`config.mk`:
```
export PLATFORM = asap7
export DESIGN_NAME = bus_source_sequencer
export DESIGN_NICKNAME = d
export VERILOG_FILES = /design/src/rtl/bus_source_sequencer.sv
export SDC_FILE = /design/constraint.sdc
export NUM_CORES = 1
export LEC_CHECK = 0
export BUFFER_PORTS_ARGS = -buffer_cell BUFx2_ASAP7_75t_R
export CAP_MARGIN = 10
export CORE_ASPECT_RATIO = 0.5
export CORE_MARGIN = 1.5
export CORE_UTILIZATION = 53
export CORNER = TC
export DETAILED_ROUTE_END_ITERATION = 8
export PLACE_DENSITY = 0.77
export SYNTH_ARGS = -nofsm -noshare
export SYNTH_HDL_FRONTEND = slang
export SYNTH_SLANG_ARGS = --single-unit
export TNS_END_PERCENT = 30
```
`constraint.sdc`:
```
# times in ps, capacitances in fF
create_clock -name clock -period 630 [get_ports clock]
set_clock_uncertainty 15 [all_clocks]
set_input_delay 126 -clock clock [delete_from_list [all_inputs] [get_ports clock]]
set_output_delay 126 -clock clock [all_outputs]
set_load 10 [all_outputs]
```
`src/rtl/bus_source_sequencer.sv`:
```
// rtl/bus_source_sequencer.sv - one-hot bus-drive grant sequencer feeding the bus-select encoder
//
// Purpose:
//   Accepts a multi-bit request mask and walks it lowest index first,
//   presenting one registered one-hot grant per cycle to the 32-to-5
//   bus-select encoder. Zero grant means no driver on the bus.
//
// Optional feature (macro BUS_SEQ_COUNT_EN):
//   Adds output grant_count, the number of grants issued for the
//   current/most recent request.
//
// Ports:
//   clock        in   rising-edge clock
//   clear_n      in   synchronous active-low reset
//   req_valid    in   request mask presented
//   req_mask     in   [MASK_W-1:0] sources to drive, one bus cycle each
//   req_ready    out  request can be accepted (IDLE only)
//   stall        in   hold current grant, do not advance
//   grant        out  [MASK_W-1:0] registered one-hot source select, zero when idle
//   grant_valid  out  grant is non-zero this cycle
//   done         out  one-cycle pulse after the last grant of a request
//   err_req      out  one-cycle pulse when a request has no legal bits
//   grant_count  out  [5:0] grants issued (BUS_SEQ_COUNT_EN only)

module bus_source_sequencer #(
  parameter int NUM_SRC = 24,
  parameter int MASK_W  = 32
) (
  input  logic              clock,
  input  logic              clear_n,
  input  logic              req_valid,
  input  logic [MASK_W-1:0] req_mask,
  output logic              req_ready,
  input  logic              stall,
  output logic [MASK_W-1:0] grant,
  output logic              grant_valid,
  output logic              done,
`ifdef BUS_SEQ_COUNT_EN
  output logic [5:0]        grant_count,
`endif
  output logic              err_req
);

  // Bits [NUM_SRC-1:0] are legal sources; anything above is discarded.
  function automatic logic [MASK_W-1:0] legal_bits();
    logic [MASK_W-1:0] m;
    m = '0;
    for (int i = 0; i < MASK_W; i++) begin
      if (i < NUM_SRC) m[i] = 1'b1;
    end
    return m;
  endfunction

  localparam logic [MASK_W-1:0] LEGAL_MASK = legal_bits();
  localparam logic [MASK_W-1:0] ONE        = MASK_W'(1);

  typedef enum logic [1:0] {
    ST_IDLE  = 2'd0,
    ST_GRANT = 2'd1,
    ST_DONE  = 2'd2
  } state_t;

  state_t            state;
  logic [MASK_W-1:0] pending;

  logic [MASK_W-1:0] legal;
  logic [MASK_W-1:0] legal_low;
  logic [MASK_W-1:0] pend_low;

  // x & -x isolates the lowest set bit, giving the lowest-index-first order.
  always_comb begin
    legal     = req_mask & LEGAL_MASK;
    legal_low = legal & (~legal + ONE);
    pend_low  = pending & (~pending + ONE);
  end

  always_ff @(posedge clock) begin
    if (!clear_n) begin
      state       <= ST_IDLE;
      pending     <= '0;
      grant       <= '0;
      grant_valid <= 1'b0;
      done        <= 1'b0;
      err_req     <= 1'b0;
      req_ready   <= 1'b1;
`ifdef BUS_SEQ_COUNT_EN
      grant_count <= 6'd0;
`endif
    end else begin
      done    <= 1'b0;
      err_req <= 1'b0;
      case (state)
        ST_IDLE: begin
          if (req_valid) begin
            if (legal != '0) begin
              // First grant is issued on the accepting edge itself.
              grant       <= legal_low;
              grant_valid <= 1'b1;
              pending     <= legal & ~legal_low;
              req_ready   <= 1'b0;
              state       <= ST_GRANT;
`ifdef BUS_SEQ_COUNT_EN
              grant_count <= 6'd1;
`endif
            end else begin
              err_req <= 1'b1;
            end
          end
        end

        ST_GRANT: begin
          if (!stall) begin
            if (pending != '0) begin
              grant   <= pend_low;
              pending <= pending & ~pend_low;
`ifdef BUS_SEQ_COUNT_EN
              grant_count <= grant_count + 6'd1;
`endif
            end else begin
              grant       <= '0;
              grant_valid <= 1'b0;
              done        <= 1'b1;
              state       <= ST_DONE;
            end
          end
        end

        ST_DONE: begin
          // req_ready rises only now, so a request seen during DONE is not taken.
          req_ready <= 1'b1;
          state     <= ST_IDLE;
        end

        default: begin
          grant       <= '0;
          grant_valid <= 1'b0;
          pending     <= '0;
          req_ready   <= 1'b1;
          state       <= ST_IDLE;
        end
      endcase
    end
  end

endmodule

```
==> flow_metrics.env, run 1 <==
export IMPL_dieWidth_um=18.0
export IMPL_cts_buffer_depth=2
export IMPL_numCtsBuffers=9
export IMPL_rsz0062_at_grt="false"
export IMPL_endpoint="grant[25]"
export IMPL_drc=0
export IMPL_drv_slew=0
export IMPL_synth_top_area_cell="DFFHQNx1"
export IMPL_crit_required_ps=667
export IMPL_fin_crit_sh=0.729
export IMPL_worstSetupPathType="reg -> reg"
export IMPL_cts_tree="built"
export IMPL_internal_power_mw=0.238
export IMPL_detail_route_antenna_nets=0
export IMPL_io_buffers=63
export IMPL_viasPerCell=8.13
export IMPL_synthTopCellsByArea="DFFHQNx1, OA211x2, INVx1"
export IMPL_hold_viol_final=0
export IMPL_status="completed"
export IMPL_leakage_nw=57.3
export IMPL_reg2reg_depth=6
export IMPL_drv_cap=0
export IMPL_core_area_sq_um=109
export IMPL_clkPwrFrac=0.310
export IMPL_r2r_setup_slack_ps=171
export IMPL_firstDrtPassIters=4
export IMPL_hpwl_um=956
export IMPL_synthTopCellsByCount="INVx1, DFFHQNx1, OA211x2, NOR2x1"
export IMPL_ctsHoldBuffers=0
export IMPL_ys_types=28
export IMPL_r2r_start="state[1]"
export IMPL_r2r_end="grant[25]"
export IMPL_seq_area_sq_um=20.1
export IMPL_cts_sinks=69
export IMPL_tightest_slew_ps=207
export IMPL_hold_class="reg -> reg"
export IMPL_start_util=0.546
export IMPL_yosysWarningCount=1
export IMPL_grt_pass1_wl_um=2140
export IMPL_h_tree_depth=3
export IMPL_multiInputGateArea_sq_um=33.0
export IMPL_power_frac_seq=0.422
export IMPL_stdcell_area_sq_um=65.7
export IMPL_p_per_area_mw_per_mm2=5400
export IMPL_vias=5026
export IMPL_synth_cell_area_sq_um=59.4
export IMPL_overflow=0
export IMPL_ctsResizeCount=0
export IMPL_drt_iter0_markers=178
export IMPL_path_max_fanout=27
export IMPL_relSlewSlack=0.353
export IMPL_grt_pass1_vias=4408
export IMPL_routed_wl_um=1380
export IMPL_tns_ps=0
export IMPL_irDropWorstVdd_uv=1550
export IMPL_ys_seq_elements=69
export IMPL_fillers=635
export IMPL_setup_viol=0
export IMPL_grt_max_degree=67
export IMPL_p_sw_mw=0.117
export IMPL_routabilityCongestion=0.549
export IMPL_pwr_share_comb=0.268
export IMPL_clk_pin_slew_ps=27
export IMPL_io_pins=72
export IMPL_synthCells=512
export IMPL_drive_above_1_share=0.360
export IMPL_synthFlopType="DFFHQNx1"
export IMPL_areaGrowthSynthToFinish_pct=10.6
export IMPL_fin_nets=595
export IMPL_cp_arrival_ps=496
export IMPL_clock_latency_ps=65
export IMPL_syn_area_per_cell_sq_um=0.116
export IMPL_utilization=0.604
export IMPL_synth_seq_area_share=0.339
export IMPL_async_reset_ff_frac=0
export IMPL_cp_end_kind="register"
export IMPL_wl_per_cell_um=2.24
export IMPL_p_sw_frac=0.329
export IMPL_synth_top_cell_area_share=0.339
export IMPL_yosys_cell_count_top_type="INVx1"
export IMPL_cts_setup_buffers=0
export IMPL_fmax_ghz=2.18
export IMPL_synthesis_nets=548
export IMPL_diodes=0
export IMPL_cts_root_buf="BUFx4"
export IMPL_fp_row_count=27
export IMPL_die_area_sq_um=188
export IMPL_grtUsageTotal=0.0872
export IMPL_period_minus_slack_ps=459
export IMPL_placed_area_sq_um=63.5
export IMPL_critPathLaunch="state[1]"
export IMPL_die_h_um=10.5
export IMPL_cp_start_kind="register"
final cells by class:
| class | count | share of cell area |
|---|---|---|
| sequential | 69 | 0.306 |
| clock inverter | 3 | 0.00378 |
| clock buffer | 13 | 0.0286 |
| tap | 54 | 0.0240 |
| timing repair buffer | 68 | 0.0766 |
| inverter | 86 | 0.0573 |
| multi-input combinational | 325 | 0.503 |
registers in the layout (all words and copies together), names as in the netlist:
| signal | flops |
|---|---|
| grant_valid | 1 |
| req_ready | 1 |
| grant | 32 |
| done | 1 |
| state | 2 |
| pending | 31 |
| err_req | 1 |
cell usage in the layout, fill, tap and decap left out:
cell type / synthesis / routed
AND2x2: 20 / 20
AND3x1: 30 / 30
AND4x1: 23 / 23
AND5x1: 12 / 12
AO211x2: 1 / 1
AO21x1: 26 / 26
AO221x1: 1 / 1
AO32x1: 18 / 18
AO33x2: 8 / 8
AOI21x1: 7 / 7
BUFx10: 0 / 2
BUFx2: 29 / 63
BUFx24: 0 / 1
BUFx3: 2 / 5
BUFx4: 0 / 9
BUFx4f: 0 / 1
DFFHQNx1: 69 / 69
INVx1: 86 / 86
INVx3: 0 / 2
INVx5: 0 / 1
NAND2x1: 30 / 30
NAND3x1: 1 / 1
NOR2x1: 33 / 33
NOR3x1: 1 / 1
OA211x2: 48 / 48
OA21x2: 30 / 30
OA31x2: 1 / 1
OA33x2: 3 / 3
OR2x2: 6 / 6
OR3x1: 14 / 14
OR4x1: 8 / 8
OR4x2: 2 / 2
OR5x1: 2 / 2
layer usage:
| layer | track usage | wire length [um] |
|---|---|---|
| M4 | 0.0275 | 151 |
| M6 | 0 | 0 |
| M5 | 0.0204 | 41 |
| M2 | 0.214 | 569 |
| M7 | 0 | 0 |
| M3 | 0.161 | 621 |
cells by family after synthesis:
kind of cell	count (synthesis)	synth area share
AO/OA/AOI/OAI	143	0.270
buffers and inverters	118	0.104
AND/OR/NAND/NOR	182	0.286
flip-flops	69	0.339
worst min path at each step:
stage / endpoint / start / slack, ps / cells after the start
after detailed placement: grant[30] / grant[30] / 47 / 2
after global placement: grant[30] / grant[30] / 47 / 2
after global routing: grant[30] / grant[30] / 49 / 2
after floorplan: grant[30] / grant[30] / 45 / 2
after CTS: grant[30] / grant[30] / 48 / 2
final: grant[30] / grant[30] / 47 / 2
critical path, cell delays in order (launching register included):
cell and delay, ps:
DFFHQNx1 97, AND2x2 73, AO21x1 71, NAND2x1 80
BUFx3 52, AND2x2 29, OA21x2 20
through the flow:
step	instances	setup WS [ps]	total power [mW]	hold slack [ps]
2_1_floorplan	512	194	0.233	45.1
3_5_place_dp	602	118	0.249	47.3
4_1_cts	618	181	0.354	47.6
6_report	618	171	0.354	47.4
3_3_place_gp	602	120	0.248	47.4
5_1_grt	618	154	0.363	49.0
power groups by stage:
stage / combinational [mW] / clock [mW] / sequential [mW]
after floorplan: 0.0808 / 0 / 0.152
after global placement: 0.0933 / 0 / 0.155
after detailed placement: 0.0938 / 0 / 0.155
after CTS: 0.0942 / 0.110 / 0.149
after global routing: 0.0987 / 0.114 / 0.150
final: 0.0948 / 0.110 / 0.150
No activity file was read; power rests on OpenSTA's default activity.
==> run 2: changes to the inputs <==
Settings changed: ABC_AREA set to 1, PLACE_DENSITY 0.77 to 0.75.
Clock period 630 ps to 440 ps, I/O delays scaled along.
==> run 2 against run 1 <==
Sequential power grew 84%. Core utilization shrank 0.094 points. Critical endpoint is now grant_valid. Count of clock-buffer cells in the layout grew 1. Routed wire length grew 15%. Die area grew 20%. Area after synthesis grew 27%.
==> flow_metrics.env, run 2 <==
export IMPL_dieWidth_um=19.8
export IMPL_ys_types=32
export IMPL_io_buffers=63
export IMPL_fin_nets=764
export IMPL_wl_m4_um=154
export IMPL_start_util=0.552
export IMPL_overflow=0
export IMPL_wl_m2_um=618
export IMPL_drv_cap=0
export IMPL_reg2reg_depth=9
export IMPL_dp_cells=777
export IMPL_yosys_cell_count_top_type="NAND2x1"
export IMPL_cts_tree="built"
export IMPL_grt_pass1_vias=5398
export IMPL_irDropWorstVdd_uv=3050
export IMPL_cts_sinks=69
export IMPL_firstDrtPassIters=3
export IMPL_utilization=0.603
export IMPL_drv_slew=0
export IMPL_top_regs="grant x32, pending x31, state x2"
export IMPL_final_common_cell="NAND2x1"
export IMPL_clk_pin_slew_ps=23
export IMPL_synth_cell_area_sq_um=75.1
export IMPL_largest_register_ffs=32
export IMPL_ctsHoldBuffers=0
export IMPL_top_register="grant"
export IMPL_areaGrowthSynthToFinish_pct=9.30
export IMPL_leakage_nw=67.8
export IMPL_cts_root_buf="BUFx4"
export IMPL_wl_m3_um=773
export IMPL_synthesis_nets=706
export IMPL_syn_area_per_cell_sq_um=0.112
export IMPL_synthCells=670
export IMPL_clock_latency_ps=65
export IMPL_final_cell_mix="NAND2x1, INVx1, DFFHQNx1, AOI21x1, BUFx2"
export IMPL_viasPerCell=7.25
export IMPL_setup_viol=0
export IMPL_rsz0062_at_grt="false"
export IMPL_period_minus_slack_ps=417
export IMPL_grtUsageTotal=0.0868
export IMPL_drive_above_1_share=0.196
export IMPL_detail_route_antenna_nets=0
export IMPL_wl_per_cell_um=2.00
export IMPL_tightest_slew_ps=112
export IMPL_async_reset_ff_frac=0
export IMPL_die_area_sq_um=226
export IMPL_core_area_sq_um=136
export IMPL_hold_viol_final=0
export IMPL_cp_start_kind="register"
export IMPL_routabilityCongestion=0.547
export IMPL_grt_pass1_wl_um=2590
export IMPL_fillers=758
export IMPL_synth_seq_area_share=0.268
export IMPL_hpwl_um=1190
export IMPL_numCtsBuffers=9
export IMPL_synthFlopType="DFFHQNx1"
export IMPL_drt_iter0_markers=108
export IMPL_yosysWarningCount=1
export IMPL_cts_setup_buffers=0
export IMPL_hold_depth=2
export IMPL_cp_arrival_ps=452
export IMPL_fin_crit_sh=0.948
export IMPL_routed_wl_um=1590
export IMPL_h_tree_depth=3
export IMPL_placed_area_sq_um=80.3
export IMPL_relSlewSlack=0.651
export IMPL_hold_path_startpoint="req_valid"
export IMPL_r2r_start="state[0]"
export IMPL_io_pins=72
export IMPL_fp_row_count=30
export IMPL_diodes=0
export IMPL_grt_max_degree=42
export IMPL_status="completed"
export IMPL_hold_path_endpoint="err_req"
export IMPL_critPathLaunch="state[0]"
export IMPL_tns_ps=0
export IMPL_synth_top_cell_area_share=0.268
export IMPL_drc=0
export IMPL_worstSetupPathType="reg -> reg"
export IMPL_p_per_area_mw_per_mm2=13200
export IMPL_stdcell_area_sq_um=82.1
export IMPL_crit_required_ps=475
export IMPL_synthTopCellsByCount="NAND2x1, INVx1, DFFHQNx1, AOI21x1, OAI21x1"
export IMPL_final_cells=793
export IMPL_ys_seq_elements=69
export IMPL_die_h_um=11.4
export IMPL_cts_buffer_depth=2
export IMPL_r2r_setup_slack_ps=23
export IMPL_r2r_end="grant_valid"
export IMPL_synthTopCellsByArea="DFFHQNx1, NAND2x1, AOI21x1"
export IMPL_cp_end_kind="register"
export IMPL_ctsResizeCount=0
export IMPL_fmax_ghz=2.40
export IMPL_vias=5746
export IMPL_synth_top_area_cell="DFFHQNx1"
export IMPL_hold_class="in -> reg"
export IMPL_path_max_fanout=41
==> run 2: cell count changes after synthesis, moves of 16 or more <==
cell     before  now
OAI21x1       0   55
NOR2x1       33   49
INVx1        86  108
NAND2x1      30  117
OA21x2       30   11
AOI21x1       7   64
AO21x1       26    8
OA211x2      48    1
==> run 2: metrics by stage <==
stage | hold WS (ps) | setup slack [ps] | total power, mW
floorplan | 46.1 | 92.6 | 0.876
global placement | 47.8 | 26.2 | 0.945
detailed placement | 48.4 | 24.4 | 0.951
CTS | 26.7 | 33.8 | 1.08
global route | 25.4 | 13.4 | 1.12
finish | 28.5 | 22.9 | 1.08
==> run 2: layout make-up <==
type,instances,area (sq um),share of cell area
multi-input cells,460,47.3,0.577
flip-flops and latches,69,20.1,0.245
clock buffers,14,1.63,0.0199
repair buffers,79,6.28,0.0766
well taps,60,1.75,0.0213
clock inverters,2,0.146,0.00178
inverters,109,4.80,0.0584
==> run 2: critical path, cell delays in order (launching register included) <==
cell	delay (ps)
DFFHQNx1	82
AND2x2	57
INVx2	39
NOR2x1	27
NAND3x1	29
OAI21x1	29
NOR2x2	16
BUFx6f	46
NAND2x1	31
AOI21x1	16
==> run 2: power breakdown <==
group / leakage [nW] / switching, mW / internal [mW]
combinational: 50.3 / 0.472 / 0.198
sequential: 15.3 / 0.0300 / 0.246
clock: 2.18 / 0.0686 / 0.0679
total: 67.8 / 0.571 / 0.512
==> run 2: worst max-delay path by stage <==
stage          slack [ps]  cells after the start     endpoint
2_1_floorplan          93                     10    grant[15]
3_3_place_gp           26                     10     state[0]
3_5_place_dp           24                     10     state[0]
4_1_cts                34                      9    grant[19]
5_1_grt                13                      9  pending[13]
6_report               23                      9  grant_valid
==> run 2: cells by family (layout without fill, tap and decap cells) <==
kind of cell	count (synthesis)	in the layout	share of synthesized area
AO/OA/AOI/OAI	161	161	0.250
AND/OR/NAND/NOR	299	299	0.381
flip-flops	69	69	0.268
buffers and inverters	141	204	0.102
==> run 2: routing by layer <==
| layer | GRT usage | share of wire |
|---|---|---|
| M2 | 0.198 | 0.39 |
| M3 | 0.174 | 0.49 |
| M4 | 0.0295 | 0.097 |
| M5 | 0.0194 | 0.026 |
| M6 | 0 | 0 |
| M7 | 0 | 0 |
==> run 3: changes to the inputs <==
Settings changed: ABC_AREA 1 to 0, PLACE_DENSITY 0.75 to 0.77, SKIP_CTS_REPAIR_TIMING set to 1.
==> run 3 against run 2 <==
Sequential cell count unchanged. Via count decreased by 11%. Non-clock buffer count increased by 5. Core utilization increased by 1.5 points. Routed wire length decreased by 11%. Count of clock-buffer cells in the layout decreased by 4. Worst hold slack got worse by 2.8 ps. Worst setup slack improved by 20 ps. Sequential power decreased by 22%.
==> flow_metrics.env, run 3 (synthesis gave the netlist of run 1 again) <==
export IMPL_setup_ws_ps=43.2
export IMPL_grt_pass1_wl_um=2200
export IMPL_p_total_mw=0.499
export IMPL_drive_above_1_share=0.378
export IMPL_r2r_setup_slack_ps=43
export IMPL_io_buffers=63
export IMPL_die_area_sq_um=188
export IMPL_whs_ps=25.6
export IMPL_fin_nets=611
export IMPL_cp_depth=7
export IMPL_worst_path_buf_inv=1
export IMPL_routed_wl_um=1410
export IMPL_diodes=0
export IMPL_fmax_ghz=2.52
export IMPL_top_register="grant"
export IMPL_grt_max_degree=66
export IMPL_drv_slew=0
export IMPL_routabilityCongestion=0.556
export IMPL_worstSetupPathType="reg -> reg"
export IMPL_place_ws_ps=13.0
export IMPL_crit_required_ps=477
export IMPL_die_h_um=10.5
export IMPL_fp_row_count=27
export IMPL_status="completed"
export IMPL_p_per_area_mw_per_mm2=7430
export IMPL_top_regs="grant x32, pending x31, state x2"
export IMPL_firstDrtPassIters=3
export IMPL_final_common_cell="INVx1"
export IMPL_r2r_end="pending[5]"
export IMPL_largest_register_ffs=32
export IMPL_fin_crit_sh=0.902
export IMPL_endpoint="pending[5]"
export IMPL_drv_cap=0
export IMPL_cp_end_kind="register"
export IMPL_drt_iter0_markers=139
export IMPL_grtUsageTotal=0.0898
export IMPL_drc=0
export IMPL_tightest_slew_ps=142
export IMPL_clk_pin_slew_ps=25
export IMPL_irDropWorstVdd_uv=2580
export IMPL_core_area_sq_um=109
export IMPL_cp_start_kind="register"
export IMPL_cts_sinks=69
export IMPL_grt_pass1_vias=4536
export IMPL_leakage_nw=59.8
export IMPL_fillers=634
export IMPL_cts_root_buf="BUFx4"
export IMPL_cp_common_cell="AND5x1"
export IMPL_dieWidth_um=18.0
export IMPL_areaGrowthSynthToFinish_pct=13.1
export IMPL_path_max_fanout=15
export IMPL_clock_latency_ps=65
export IMPL_wl_per_cell_um=2.22
export IMPL_tns_ps=0
export IMPL_hold_class="in -> reg"
export IMPL_vias=5142
export IMPL_hpwl_um=1000
export IMPL_cp_arrival_ps=434
export IMPL_rsz0062_at_grt="false"
export IMPL_period_minus_slack_ps=397
export IMPL_relSlewSlack=0.556
export IMPL_numCtsBuffers=9
export IMPL_h_tree_depth=3
export IMPL_io_pins=72
export IMPL_slowest_stage="DFFHQNx1"
export IMPL_crit_chain="AND5x1 > AND3x1 > AND5x1 > AO211x2 > BUFx6f > AND2x2 > OA21x2"
export IMPL_overflow=0
export IMPL_final_cell_mix="INVx1, DFFHQNx1, BUFx2, OA211x2, NOR2x1"
export IMPL_reg2reg_depth=7
export IMPL_max_stage_delay_ps=74
export IMPL_cts_tree="built"
export IMPL_cts_buffer_depth=2
export IMPL_r2r_start="pending[2]"
export IMPL_critPathLaunch="pending[2]"
export IMPL_start_util=0.546
export IMPL_detail_route_antenna_nets=0
export IMPL_setup_viol=0
export IMPL_hold_viol_final=0
export IMPL_viasPerCell=8.11
export IMPL_crit_family="simple AND/OR/NAND/NOR gates"
[run 3: cell count changes in the layout (fill, tap and decap cells not counted), sizes merged, moves of 18 or more]
| cell | delta |
|---|---|
| OAI21 | -55 |
| AOI21 | -57 |
| AO21 | +18 |
| NOR2 | -22 |
| NAND2 | -91 |
| OA21 | +19 |
| INV | -19 |
| OA211 | +47 |
[run 3: cell type report]
class | instances | area, sq um | area share
Clock buffer | 10 | 1.36 | 0.0202
Clock inverter | 6 | 0.525 | 0.00782
Inverter | 86 | 3.76 | 0.0560
Multi-Input combinational cell | 325 | 33.0 | 0.492
Sequential cell | 69 | 20.1 | 0.300
Tap cell | 54 | 1.57 | 0.0234
Timing Repair Buffer | 84 | 6.78 | 0.101
[run 3: through the flow]
stage,std cells,utilization,cell area (sq um)
after floorplan,512,-,59.4
after global placement,618,0.601,65.3
after detailed placement,618,0.601,65.3
after CTS,634,0.618,67.2
after global routing,634,0.618,67.2
final,634,0.618,67.2
[run 3: worst min path at each step]
| stage | depth (start not counted) | endpoint | slack [ps] | from |
|---|---|---|---|---|
| 2_1_floorplan | 2 | grant[30] | 45 | grant[30] |
| 3_3_place_gp | 2 | grant[30] | 48 | grant[30] |
| 3_5_place_dp | 2 | grant[30] | 48 | grant[30] |
| 4_1_cts | 2 | err_req | 25 | req_valid |
| 5_1_grt | 2 | err_req | 23 | req_valid |
| 6_report | 2 | err_req | 26 | req_valid |
[run 3: power breakdown]
part	internal (mW)	switching [mW]
clock network	0.0662	0.0768
logic	0.0586	0.0835
registers	0.201	0.0130
[run 3: metal layers]
layer	GRT usage	vias to the layer above	wire (um)
M1	-	1965	-
M2	0.211	2735	538
M3	0.171	384	647
M4	0.0310	58	175
M5	0.0232	0	47
M6	0	0	0
M7	0	-	0
